`config.mk`:
```
export PLATFORM = ihp-sg13g2
export DESIGN_NAME = alu_sequencer_flat
export DESIGN_NICKNAME = d
export VERILOG_FILES = /design/src/rtl/alu_seq_pkg.sv /design/src/rtl/alu_sequencer_if.sv /design/src/rtl/alu_err_class.sv /design/src/rtl/alu_sequencer.sv /design/src/flat_wrapper.sv
export SDC_FILE = /design/constraint.sdc
export NUM_CORES = 1
export LEC_CHECK = 0
export ABC_AREA = 0
export BUFFER_PORTS_ARGS = -buffer_cell sg13g2_buf_2
export CAP_MARGIN = 10
export CORE_UTILIZATION = 58
export DETAILED_ROUTE_END_ITERATION = 7
export HOLD_SLACK_MARGIN = 0.03
export PLACE_DENSITY = 0.88
export SKIP_CTS_REPAIR_TIMING = 1
export SLEW_MARGIN = 20
export SYNTH_ARGS = -nofsm -noshare
export SYNTH_HDL_FRONTEND = slang
export SYNTH_SLANG_ARGS = --single-unit
```
`constraint.sdc`:
```
create_clock -name clk -period 2.1 [get_ports clk]
set_input_delay 0.525 -clock clk [delete_from_list [all_inputs] [get_ports clk]]
set_output_delay 0.525 -clock clk [all_outputs]
set_load 0.05 [all_outputs]
```
`src/rtl/alu_seq_pkg.sv`:
```
// Shared definitions for the ALU command sequencer: op codes, FSM states
// and response error bit positions.
package alu_seq_pkg;

  localparam logic [3:0] OP_ADD = 4'h0;
  localparam logic [3:0] OP_MOD = 4'h1;
  localparam logic [3:0] OP_DIV = 4'h2;
  localparam logic [3:0] OP_MUL = 4'h4;
  localparam logic [3:0] OP_SUB = 4'h8;

  localparam int ERR_OVF = 0;
  localparam int ERR_DZ  = 1;

  typedef enum logic [1:0] {
    IDLE  = 2'd0,
    DRIVE = 2'd1,
    RESP  = 2'd2
  } state_t;

endpackage

```
`src/rtl/alu_sequencer_if.sv`:
```
// Command and response handshakes between a requester and the ALU sequencer.
interface alu_sequencer_if;
  logic        cmd_valid;
  logic        cmd_ready;
  logic [15:0] cmd_a;
  logic [15:0] cmd_b;
  logic [3:0]  cmd_op;
  logic        cmd_use_acc;
  logic        rsp_valid;
  logic        rsp_ready;
  logic [31:0] rsp_r;
  logic [1:0]  rsp_err;

  modport master (
    output cmd_valid, cmd_a, cmd_b, cmd_op, cmd_use_acc, rsp_ready,
    input  cmd_ready, rsp_valid, rsp_r, rsp_err
  );

  modport slave (
    input  cmd_valid, cmd_a, cmd_b, cmd_op, cmd_use_acc, rsp_ready,
    output cmd_ready, rsp_valid, rsp_r, rsp_err
  );
endinterface

```
`src/rtl/alu_err_class.sv`:
```
// Classifies the ALU outcome into overflow / divide-by-zero flags.
// Unknown op codes never raise an error.
module alu_err_class
  import alu_seq_pkg::*;
(
  input  logic [3:0]  op,
  input  logic [15:0] b,
  input  logic        alu_error,
  output logic [1:0]  err
);

  always_comb begin
    // NOTE: default every bit first so no path leaves err unassigned (no latch).
    err          = '0;
    err[ERR_OVF] = alu_error && (op == OP_ADD || op == OP_SUB);
    err[ERR_DZ]  = (op == OP_MOD || op == OP_DIV) && (b == '0);
  end

endmodule

```
`src/rtl/alu_sequencer.sv`:
```
// Command front end for the combinational 16-bit ALU: latches operands,
// holds them for a settle window, then captures result and error status.
module alu_sequencer
  import alu_seq_pkg::*;
#(
  parameter int SETTLE_CYCLES = 2
) (
  input  logic            clk,
  input  logic            rst,
  alu_sequencer_if.slave  bus,
  output logic [15:0]     alu_a,
  output logic [15:0]     alu_b,
  output logic [3:0]      alu_op,
  input  logic [31:0]     alu_r,
  input  logic            alu_error,
  output logic [31:0]     acc,
  output logic            err_sticky,
  input  logic            clr_sticky,
  output logic            busy
);

  localparam logic [3:0] CNT_INIT = 4'(SETTLE_CYCLES - 1);

  state_t      state;
  logic [3:0]  cnt;
  logic        rsp_valid_q;
  logic [31:0] rsp_r_q;
  logic [1:0]  rsp_err_q;
  logic [1:0]  cap_err;

  alu_err_class u_err_class (
    .op        (alu_op),
    .b         (alu_b),
    .alu_error (alu_error),
    .err       (cap_err)
  );

  // Gated by rst so the requester never sees ready while reset is held.
  assign bus.cmd_ready = (state == IDLE) && !rst;
  assign bus.rsp_valid = rsp_valid_q;
  assign bus.rsp_r     = rsp_r_q;
  assign bus.rsp_err   = rsp_err_q;

  always_ff @(posedge clk) begin
    if (rst) begin
      state       <= IDLE;
      cnt         <= '0;
      alu_a       <= '0;
      alu_b       <= '0;
      alu_op      <= '0;
      rsp_valid_q <= 1'b0;
      rsp_r_q     <= '0;
      rsp_err_q   <= '0;
      acc         <= '0;
      err_sticky  <= 1'b0;
      busy        <= 1'b0;
    end else begin
      // NOTE: non-blocking throughout; the later capture-set below overrides this clear.
      if (clr_sticky) err_sticky <= 1'b0;

      case (state)
        IDLE: begin
          if (bus.cmd_valid) begin
            alu_a  <= bus.cmd_use_acc ? acc[15:0] : bus.cmd_a;
            alu_b  <= bus.cmd_b;
            alu_op <= bus.cmd_op;
            cnt    <= CNT_INIT;
            busy   <= 1'b1;
            state  <= DRIVE;
          end
        end

        DRIVE: begin
          if (cnt == '0) begin
            rsp_r_q     <= alu_r;
            rsp_err_q   <= cap_err;
            rsp_valid_q <= 1'b1;
            if (!cap_err[ERR_DZ]) acc <= alu_r;
            if (cap_err != '0) err_sticky <= 1'b1;
            state <= RESP;
          end else begin
            cnt <= cnt - 4'd1;
          end
        end

        RESP: begin
          if (bus.rsp_ready) begin
            rsp_valid_q <= 1'b0;
            busy        <= 1'b0;
            state       <= IDLE;
          end
        end

        default: begin
          busy  <= 1'b0;
          state <= IDLE;
        end
      endcase
    end
  end

endmodule

```
`src/flat_wrapper.sv`:
```
// flat-port wrapper written by rule: the top's interface ports become plain ports
module alu_sequencer_flat import alu_seq_pkg::*;
#(
  parameter int SETTLE_CYCLES = 2
)
  (clk, rst, alu_a, alu_b, alu_op, alu_r, alu_error, acc, err_sticky, clr_sticky, busy, bus_cmd_valid, bus_cmd_a, bus_cmd_b, bus_cmd_op, bus_cmd_use_acc, bus_rsp_ready, bus_cmd_ready, bus_rsp_valid, bus_rsp_r, bus_rsp_err);
  alu_sequencer_if bus_i ();
  input  logic clk;
  input  logic rst;
  output logic [15:0] alu_a;
  output logic [15:0] alu_b;
  output logic [3:0] alu_op;
  input  logic [31:0] alu_r;
  input  logic alu_error;
  output logic [31:0] acc;
  output logic err_sticky;
  input  logic clr_sticky;
  output logic busy;
  input wire logic [$bits(bus_i.cmd_valid)-1:0] bus_cmd_valid;
  input wire logic [$bits(bus_i.cmd_a)-1:0] bus_cmd_a;
  input wire logic [$bits(bus_i.cmd_b)-1:0] bus_cmd_b;
  input wire logic [$bits(bus_i.cmd_op)-1:0] bus_cmd_op;
  input wire logic [$bits(bus_i.cmd_use_acc)-1:0] bus_cmd_use_acc;
  input wire logic [$bits(bus_i.rsp_ready)-1:0] bus_rsp_ready;
  output wire logic [$bits(bus_i.cmd_ready)-1:0] bus_cmd_ready;
  output wire logic [$bits(bus_i.rsp_valid)-1:0] bus_rsp_valid;
  output wire logic [$bits(bus_i.rsp_r)-1:0] bus_rsp_r;
  output wire logic [$bits(bus_i.rsp_err)-1:0] bus_rsp_err;
  assign bus_i.cmd_valid = bus_cmd_valid;
  assign bus_i.cmd_a = bus_cmd_a;
  assign bus_i.cmd_b = bus_cmd_b;
  assign bus_i.cmd_op = bus_cmd_op;
  assign bus_i.cmd_use_acc = bus_cmd_use_acc;
  assign bus_i.rsp_ready = bus_rsp_ready;
  assign bus_cmd_ready = bus_i.cmd_ready;
  assign bus_rsp_valid = bus_i.rsp_valid;
  assign bus_rsp_r = bus_i.rsp_r;
  assign bus_rsp_err = bus_i.rsp_err;
  alu_sequencer #(.SETTLE_CYCLES(SETTLE_CYCLES)) u_core (.clk(clk), .rst(rst), .bus(bus_i), .alu_a(alu_a), .alu_b(alu_b), .alu_op(alu_op), .alu_r(alu_r), .alu_error(alu_error), .acc(acc), .err_sticky(err_sticky), .clr_sticky(clr_sticky), .busy(busy));
endmodule
```
==> results of run 1 <==
[worst paths after layout]
| path | start | end | slack, ps | cells after the start |
|---|---|---|---|---|
| worst max-delay path | u_core.state[0]$_SDFFE_PP0P_ | bus_cmd_ready | 530 | 3 |
| worst min register to register | u_core.bus.rsp_r[29]$_SDFFE_PP0P_ | u_core.bus.rsp_r[29]$_SDFFE_PP0P_ | 300 | 2 |
| worst min-delay path | u_core.bus.rsp_r[29]$_SDFFE_PP0P_ | u_core.bus.rsp_r[29]$_SDFFE_PP0P_ | 300 | 2 |
| worst max register to register | u_core.state[0]$_SDFFE_PP0P_ | u_core.acc[12]$_SDFFE_PP0P_ | 630 | 7 |
[layout make-up]
| type | count | area [um^2] | area share |
|---|---|---|---|
| timing repair buffer | 274 | 2319 | 0.1692 |
| clock inverter | 1 | 5.443 | 0.0003973 |
| sequential | 111 | 5438 | 0.3969 |
| clock buffer | 17 | 391.9 | 0.02861 |
| tie | 111 | 805.6 | 0.05880 |
| multi-input combinational | 469 | 4545 | 0.3317 |
| inverter | 36 | 196.0 | 0.01430 |
[registers in the layout (all words and copies together), names as in the netlist]
register / flops
u_core.bus.rsp_r: 32
u_core.err_sticky: 1
u_core.bus.rsp_valid: 1
u_core.acc: 32
u_core.alu_op: 4
u_core.busy: 1
u_core.bus.rsp_err: 2
u_core.cnt: 4
u_core.alu_a: 16
u_core.alu_b: 16
u_core.state: 2
[power by group through the flow]
stage          clock (W)  combinational (W)  sequential [W]
2_1_floorplan          0           0.000439         0.00350
3_3_place_gp           0            0.00102         0.00323
3_5_place_dp           0            0.00103         0.00323
4_1_cts          0.00109            0.00104         0.00320
5_1_grt          0.00116            0.00112         0.00322
6_report         0.00107            0.00104         0.00320
[cell usage in the layout (no fill, tap or decap), types with 2 or more instances in the layout]
master,n
nand4_1,33
a21oi_1,59
nand3_1,66
buf_8,16
nor2_1,42
inv_1,37
a22oi_1,3
tiehi,111
o21ai_1,2
mux2_1,16
nand3b_1,32
nor3_1,20
buf_2,182
nand2_1,110
nor2b_1,34
or3_1,2
nor4_1,5
nand2b_1,2
nor2_2,2
buf_1,92
or4_1,32
and3_1,2
nor4_2,2
dfrbpq_1,111
[per-layer routing]
metal	vias up	GRT usage
Metal1	2987	-
Metal2	2509	0.2720
Metal3	85	0.1646
Metal4	0	0
Metal5	-	0
[through the flow]
stage	total power, W	util
floorplan	0.003940	-
global placement	0.004251	0.7402
detailed placement	0.004269	0.7402
CTS	0.005329	0.7623
global route	0.005506	0.7623
finish	0.005313	0.7623
[kinds of logic after synthesis]
family          synth area share
simple gates              0.3372
mux                      0.02688
xor+xnor                0.001344
buf+inv                  0.07493
other cells            0.0006721
compound gates           0.05543
flops                     0.5035
[critical path, stage by stage, from the launching register on]
cell and delay [ps]:
dfrbpq_1 220, buf_1 140, nor3_1 170, buf_2 190
==> results.json, run 1 <==
{
  "taps": 0,
  "gp_congestion": 0.5473,
  "fin_crit_ps": 1567,
  "power.share.combinational": 0.196,
  "maxUsedRoutingLayer": "Metal4",
  "antenna_left": 0,
  "ctsLongestPathBuffers": 2,
  "drv_fanout": 1,
  "hp-class": "flop to flop",
  "clock.fmax_mhz": 638.2,
  "die-area_mm2": 0.02940,
  "avgSynthCellArea_um2": 15.83,
  "place_inst": 1001,
  "cap_viol_max_count": 0,
  "grt.total_usage": 0.1064,
  "yosysWarnings": 1,
  "switching_share": 0.2444,
  "startpoint_type": "flop",
  "antenna_found_initial": 0,
  "start_util": 0.6009,
  "synth_top_area_frac": 0.5035,
  "fin_cells": 1019,
  "rsz0062_at_grt": "no",
  "end_kind": "output port",
  "p_switching_w": 0.001298,
  "clk_pin_slew_worst_paths_ps": 40,
  "maxSlewViolCount": 0,
  "hold_viol": 0,
  "io_buffers": 180,
  "critPathRequiredTime_ps": 1570,
  "antenna-diode-count": 0,
  "ir_worst_vdd_mv": 6.183,
  "fillers": 853,
  "drive_gt1_frac": 0.2002,
  "min_period_over_period": 0.7461,
  "p_int_w": 0.004014,
  "seq_power_share": 0.603,
  "core-area_mm2": 0.01797,
  "maxSlewHeadroom": 0.8409,
  "num_vias": 5581,
  "ys_seq_elements": 111,
  "place_ws_ps": 396.6,
  "synthTopCellsByCount": "111 x dfrbpq_1, 110 x nand2_1, 66 x nand3_1, 59 x a21oi_1, 42 x nor2_1",
  "fin_skew_ps": 6.338,
  "p_clk_frac": 0.201,
  "first_iter_violations": 308,
  "wire_per_inst_um": 22.94,
  "root_buffer": "buf_4",
  "die_h_um": 171.5,
  "status": "finished with violations",
  "synthFlopType": "dfrbpq_1",
  "ys_types": 30,
  "dr.pass1.iters": 5,
  "ys_top_cells_by_area": "dfrbpq_1 50%, nand2_1 7.4%, nand3_1 5.5%, a21oi_1 5.0%, or4_1 4.3%",
  "tns_ps": 0,
  "clk_latency_ps": 330,
  "path_class": "flop to output port",
  "metal3_length_um": 9979,
  "vias_per_cell": 5.477,
  "syn_area_mm2": 0.01080,
  "ys_seq_area_frac": 0.5035,
  "finalSetupViolCount": 0,
  "pin_count": 181,
  "synthCells": 682,
  "finalWirelength_um": 23370,
  "dieWidth_um": 171.5,
  "finalWorstSetupSlack_ps": 533.1,
  "placed_cell_area_mm2": 0.01330,
  "tightest_slew_ps": 398.8,
  "grt_overflow": 0,
  "finalInstanceArea_mm2": 0.01370,
  "grt_pass1_vias": 5720,
  "cp_max_fo": 6,
  "p_per_area_mw_per_mm2": 387.8,
  "wl_metal2_um": 12990,
  "rows": 35,
  "cts_made_buffers": 17,
  "arrival_ps": 1040,
  "violations": "fanout limit",
  "yosysMostFrequentCell": "dfrbpq_1",
  "whs_ps": 297.7,
  "grt_start_max_net_pins": 17,
  "clock-sinks": 111,
  "route.detailed.drc": 0,
  "nets": 1095,
  "wl_metal4_um": 409,
  "place_hpwl_um": 19010,
  "cts_tree": "done",
  "area.growth.synth_to_final_pct": 26.86,
  "p_leak_nw": 332.2,
  "grt_pass1_wl_um": 36530,
  "htree_num_levels": 4,
  "synth_top_area_cell": "dfrbpq_1"
}
No activity file was read; power rests on OpenSTA's default activity.
==> run 2: changes to the inputs <==
- CORE_UTILIZATION: 58 -> 48
- PLACE_DENSITY: 0.88 -> 0.78
- clock period: 2.1 -> 1.43 ns (I/O delays scaled with it)
==> results.json, run 2 (synthesis results as in run 1) <==
{
  "fin_crit_ps": 1300,
  "core-area_mm2": 0.02201,
  "cp-endpoint": "u_core.acc[31]$_SDFFE_PP0P_",
  "p_leak_nw": 558.0,
  "antenna_found_initial": 0,
  "status": "finished with violations",
  "grt_pass1_vias": 5820,
  "grt_start_max_net_pins": 17,
  "cap_viol_max_count": 0,
  "cp_max_fo": 8,
  "clk_pin_slew_worst_paths_ps": 30,
  "wl_metal2_um": 13180,
  "grt_pass1_wl_um": 38000,
  "layout_common_cells": "200 x buf_2, 111 x dfrbpq_1, 111 x tiehi, 110 x nand2_1, 83 x buf_1",
  "start_util": 0.4907,
  "antenna_left": 0,
  "p_per_area_mw_per_mm2": 616.9,
  "min_period_over_period": 0.9091,
  "die-area_mm2": 0.03422,
  "finalInstanceArea_mm2": 0.01431,
  "gp_congestion": 0.5297,
  "route.detailed.drc": 0,
  "path_class": "flop to flop",
  "dieWidth_um": 185.0,
  "wl_metal4_um": 368,
  "fin_skew_ps": 3.493,
  "hp-start": "bus_cmd_b[15]",
  "rsz0062_at_grt": "no",
  "layout_commonest_cell": "buf_2",
  "maxUsedRoutingLayer": "Metal5",
  "finalSetupViolCount": 0,
  "ctsLongestPathBuffers": 2,
  "whs_ps": 226.3,
  "clock-sinks": 111,
  "cts_made_buffers": 17,
  "drv_fanout": 1,
  "nets": 1111,
  "wire_per_inst_um": 23.38,
  "tns_ps": 0,
  "htree_num_levels": 4,
  "pin_count": 181,
  "maxSlewViolCount": 0,
  "crit_start": "u_core.alu_b[8]$_SDFFE_PP0P_",
  "reg2reg_to": "u_core.acc[31]$_SDFFE_PP0P_",
  "io_buffers": 180,
  "startpoint_type": "flop",
  "end_kind": "flop",
  "tightest_slew_ps": 316.8,
  "arrival_ps": 1480,
  "placed_cell_area_mm2": 0.01356,
  "place_hpwl_um": 19750,
  "antenna-diode-count": 0,
  "maxSlewHeadroom": 0.8737,
  "first_iter_violations": 309,
  "drive_gt1_frac": 0.2222,
  "die_h_um": 185.0,
  "cts_tree": "done",
  "taps": 0,
  "vias_per_cell": 5.445,
  "num_vias": 5636,
  "finalWirelength_um": 24200,
  "clk_latency_ps": 300,
  "root_buffer": "buf_8",
  "grt.total_usage": 0.09617,
  "r2r_setup_slack_ps": 130,
  "grt_overflow": 0,
  "ir_worst_vdd_mv": 10.27,
  "hold_viol": 0,
  "r2r_cells": 6,
  "clock.fmax_mhz": 769.2,
  "area.growth.synth_to_final_pct": 32.51,
  "metal3_length_um": 10630,
  "critPathRequiredTime_ps": 1610,
  "dr.pass1.iters": 4,
  "hp-class": "primary input to flop",
  "r2r-start": "u_core.alu_b[8]$_SDFFE_PP0P_",
  "fillers": 1156,
  "rows": 39,
  "violations": "fanout limit"
}
==> run 2: cell count changes in the layout (fill, tap and decap cells not counted), sizes merged <==
cell  before  now
buf      291  307
==> run 2: where the power goes <==
part | internal, W | switching (W)
clock | 0.00168 | 0.000854
sequential | 0.00457 | 0.000141
combinational | 0.000534 | 0.00105
==> run 2: final cells by class <==
class	count	area (um^2)	area share
clock buffer	17	749.3	0.05236
clock inverter	1	5.443	0.0003804
inverter	36	196.0	0.01369
multi-input combinational	469	4552	0.3181
sequential	111	5438	0.3800
tie	111	805.6	0.05630
timing repair buffer	290	2564	0.1792
==> run 2: worst min-delay path by stage <==
| stage | to | slack, ps | cells past startpoint |
|---|---|---|---|
| after global routing | u_core.alu_b[15]$_SDFFE_PP0P_ | 200 | 3 |
| after global placement | u_core.bus.rsp_err[1]$_SDFFE_PP0P_ | 280 | 2 |
| after CTS | u_core.alu_b[1]$_SDFFE_PP0P_ | 200 | 3 |
| final | u_core.alu_b[15]$_SDFFE_PP0P_ | 230 | 3 |
| after detailed placement | u_core.bus.rsp_r[5]$_SDFFE_PP0P_ | 290 | 2 |
| after floorplan | u_core.cnt[3]$_SDFFE_PP0P_ | 280 | 2 |
==> run 2: through the flow <==
step                      std cells    util  power [W]  worst slack, ps
final                          1035  0.6503   0.008829            130.0
after global routing           1035  0.6503   0.009149            51.31
after CTS                      1035  0.6503   0.008889            112.6
after detailed placement       1017  0.6160   0.006340            161.4
after global placement         1017  0.6160   0.006309            182.2
after floorplan                 792       -   0.005787           0.7724
==> run 2: layer usage <==
metal,vias up,track usage
Metal3,86,0.1512
Metal1,3031,-
Metal2,2515,0.2429
Metal4,4,0
Metal5,-,0
==> run 2: critical path, cell delays in order (launching register included) <==
cell,delay [ps]
dfrbpq_1,180
nor4_1,200
nand2_1,220
buf_2,160
buf_1,140
or4_1,210
nand4_1,50
==> run 3: changes to the inputs <==
- CORE_UTILIZATION: 48 -> 47
- SYNTH_HIERARCHICAL: not set -> 1
==> results.json, run 3 <==
{
  "hold_viol": 0,
  "antenna_found_initial": 0,
  "hp-class": "primary input to flop",
  "multi_input_area_mm2": 0.003935,
  "ys_seq_area_frac": 0.5533,
  "p_leak_nw": 517.9,
  "synthCells": 502,
  "ys_seq_elements": 111,
  "synthFlopType": "dfrbpq_1",
  "die-area_mm2": 0.03226,
  "grt.total_usage": 0.09322,
  "switching_share": 0.1989,
  "taps": 0,
  "yosysMostFrequentCell": "dfrbpq_1",
  "finalSetupViolCount": 0,
  "ys_types": 26,
  "root_buffer": "buf_8",
  "fin_skew_ps": 5.714,
  "num_vias": 4527,
  "fillers": 978,
  "ir_worst_vdd_mv": 10.57,
  "seq_power_share": 0.551,
  "layout_common_cells": "190 x buf_2, 111 x dfrbpq_1, 111 x tiehi, 103 x nor2b_1, 82 x mux2_1",
  "p_clk_frac": 0.307,
  "crit_path_max_incr_delay_ps": 180,
  "cpMaxStageDelayCell": "dfrbpq_1",
  "rows": 37,
  "r2r-start": "u_core/alu_b[4]$_SDFFE_PP0P_",
  "clock.fmax_mhz": 749.8,
  "io_buffers": 180,
  "syn_area_mm2": 0.009829,
  "maxSlewViolCount": 0,
  "tightest_slew_ps": 373.4,
  "r2r_setup_slack_ps": 110,
  "grt_start_max_net_pins": 17,
  "hp-start": "bus_cmd_op[1]",
  "arrival_ps": 980,
  "yosysWarnings": 5,
  "area.growth.synth_to_final_pct": 35.59,
  "cap_viol_max_count": 0,
  "nets": 924,
  "gp_congestion": 0.5709,
  "grt_overflow": 0,
  "r2r_cells": 7,
  "finalWirelength_um": 22310,
  "htree_num_levels": 4,
  "drv_fanout": 1,
  "cts_tree": "done",
  "synth_top_area_frac": 0.5533,
  "dr.pass1.iters": 7,
  "wire_per_inst_um": 26.31,
  "reg2reg_to": "u_core/acc[26]$_SDFFE_PP0P_",
  "rsz0062_at_grt": "no",
  "ctsLongestPathBuffers": 2,
  "drive_gt1_frac": 0.2653,
  "layout_commonest_cell": "buf_2",
  "power.share.combinational": 0.143,
  "min_period_over_period": 0.9327,
  "crit_chain": "buf_1 > or2_1 > nor2_2 > buf_4",
  "fin_crit_ps": 1334,
  "critPathRequiredTime_ps": 1070,
  "regArea_mm2": 0.005438,
  "cts_made_buffers": 17,
  "hold_path_end": "u_core/alu_op[1]$_SDFFE_PP0P_",
  "path_class": "flop to output port",
  "vias_per_cell": 5.338,
  "start_util": 0.4880,
  "pin_count": 181,
  "clock-sinks": 111,
  "place_ws_ps": -45.75,
  "p_switching_w": 0.001638,
  "clk_pin_slew_worst_paths_ps": 30,
  "startpoint_type": "flop",
  "die_h_um": 179.6,
  "finalWorstSetupSlack_ps": 96.27,
  "grt_pass1_vias": 4807,
  "cp_max_fo": 7,
  "first_iter_violations": 202,
  "route.detailed.drc": 0,
  "status": "finished with violations",
  "synth_top_area_cell": "dfrbpq_1",
  "ys_top_cells_by_area": "dfrbpq_1 55%, mux2_1 15%, nor2b_1 9.5%, a21oi_1 4.1%, nor3_1 3.0%",
  "p_per_area_mw_per_mm2": 618.1,
  "antenna-diode-count": 0,
  "grt_pass1_wl_um": 33560,
  "end_kind": "output port",
  "place_hpwl_um": 18510,
  "whs_ps": 240.7,
  "synthTopCellsByCount": "111 x dfrbpq_1, 103 x nor2b_1, 82 x mux2_1, 44 x a21oi_1, 35 x buf_1",
  "clk_latency_ps": 300,
  "violations": "fanout limit",
  "avgSynthCellArea_um2": 19.58,
  "maxSlewHeadroom": 0.8511,
  "holdPathStages": 3,
  "antenna_left": 0,
  "p_int_w": 0.006599,
  "core-area_mm2": 0.02014,
  "dieWidth_um": 179.6
}
[run 3: cell types whose count changed after synthesis, sizes merged, moves of 23 or more]
cell,delta
nand2,-107
nand3b,-32
o21ai,+23
nand3,-45
nor2b,+69
mux2,+66
or4,-31
inv,-32
nand4,-31
nor2,-38
[run 3: cell type report]
type / instances / area share
sequential: 111 / 0.4080
multi-input combinational: 341 / 0.2953
timing repair buffer: 263 / 0.1779
tie: 111 / 0.06045
clock buffer: 17 / 0.05623
inverter: 4 / 0.001634
clock inverter: 1 / 0.0004084
[run 3: routing by layer]
layer	global-route usage	vias up	routed length [um]
Metal3	0.1469	79	9998
Metal1	-	2401	-
Metal4	0.0004208	2	285
Metal2	0.2346	2045	12010
Metal5	0	-	14
[run 3: worst max-delay path: cells and delay by family (launching register included)]
| kind | cells | cell delay (ps) |
|---|---|---|
| buffers and inverters | 2 | 260 |
| flip-flops | 1 | 180 |
| AND/OR/NAND/NOR | 2 | 230 |
[run 3: cells by family after synthesis]
family          count (synthesis)  share of synthesized area
simple gates                  185                     0.1780
xor+xnor                        1                   0.001477
buf+inv                        49                    0.04597
compound gates                 73                    0.06923
flops                         111                     0.5533
mux                            82                     0.1514
other cells                     1                  0.0007384
[run 3: power groups by stage]
stage,Combinational [W],Sequential (W),Clock (W)
final,0.00117,0.00454,0.00253
after global routing,0.00126,0.00455,0.00268
after CTS,0.00116,0.00454,0.00257
after detailed placement,0.00116,0.00457,0
after global placement,0.00114,0.00457,0
after floorplan,0.000501,0.00485,0
[run 3: worst max-delay path by stage]
stage,start,end,slack (ps)
final,u_core/state[0]$_SDFFE_PP0P_,bus_cmd_ready,100
after floorplan,rst,bus_cmd_ready,30
after CTS,u_core/alu_op[0]$_SDFFE_PP0P_,u_core/acc[1]$_SDFFE_PP0P_,-60
after global placement,u_core/alu_op[0]$_SDFFE_PP0P_,u_core/acc[0]$_SDFFE_PP0P_,-10
after detailed placement,u_core/alu_op[0]$_SDFFE_PP0P_,u_core/acc[4]$_SDFFE_PP0P_,-50
after global routing,u_core/state[0]$_SDFFE_PP0P_,bus_cmd_ready,6
[run 3: metrics by stage]
stage	setup TNS, ps	power, W	util	cell area [um^2]	std cells
global route	0	0.008485	0.6617	13330	848
global placement	-144.6	0.005708	0.6217	12520	826
floorplan	0	0.005354	-	10630	612
finish	0	0.008237	0.6617	13330	848
detailed placement	-715.3	0.005733	0.6221	12530	827
CTS	-1071	0.008269	0.6596	13280	845
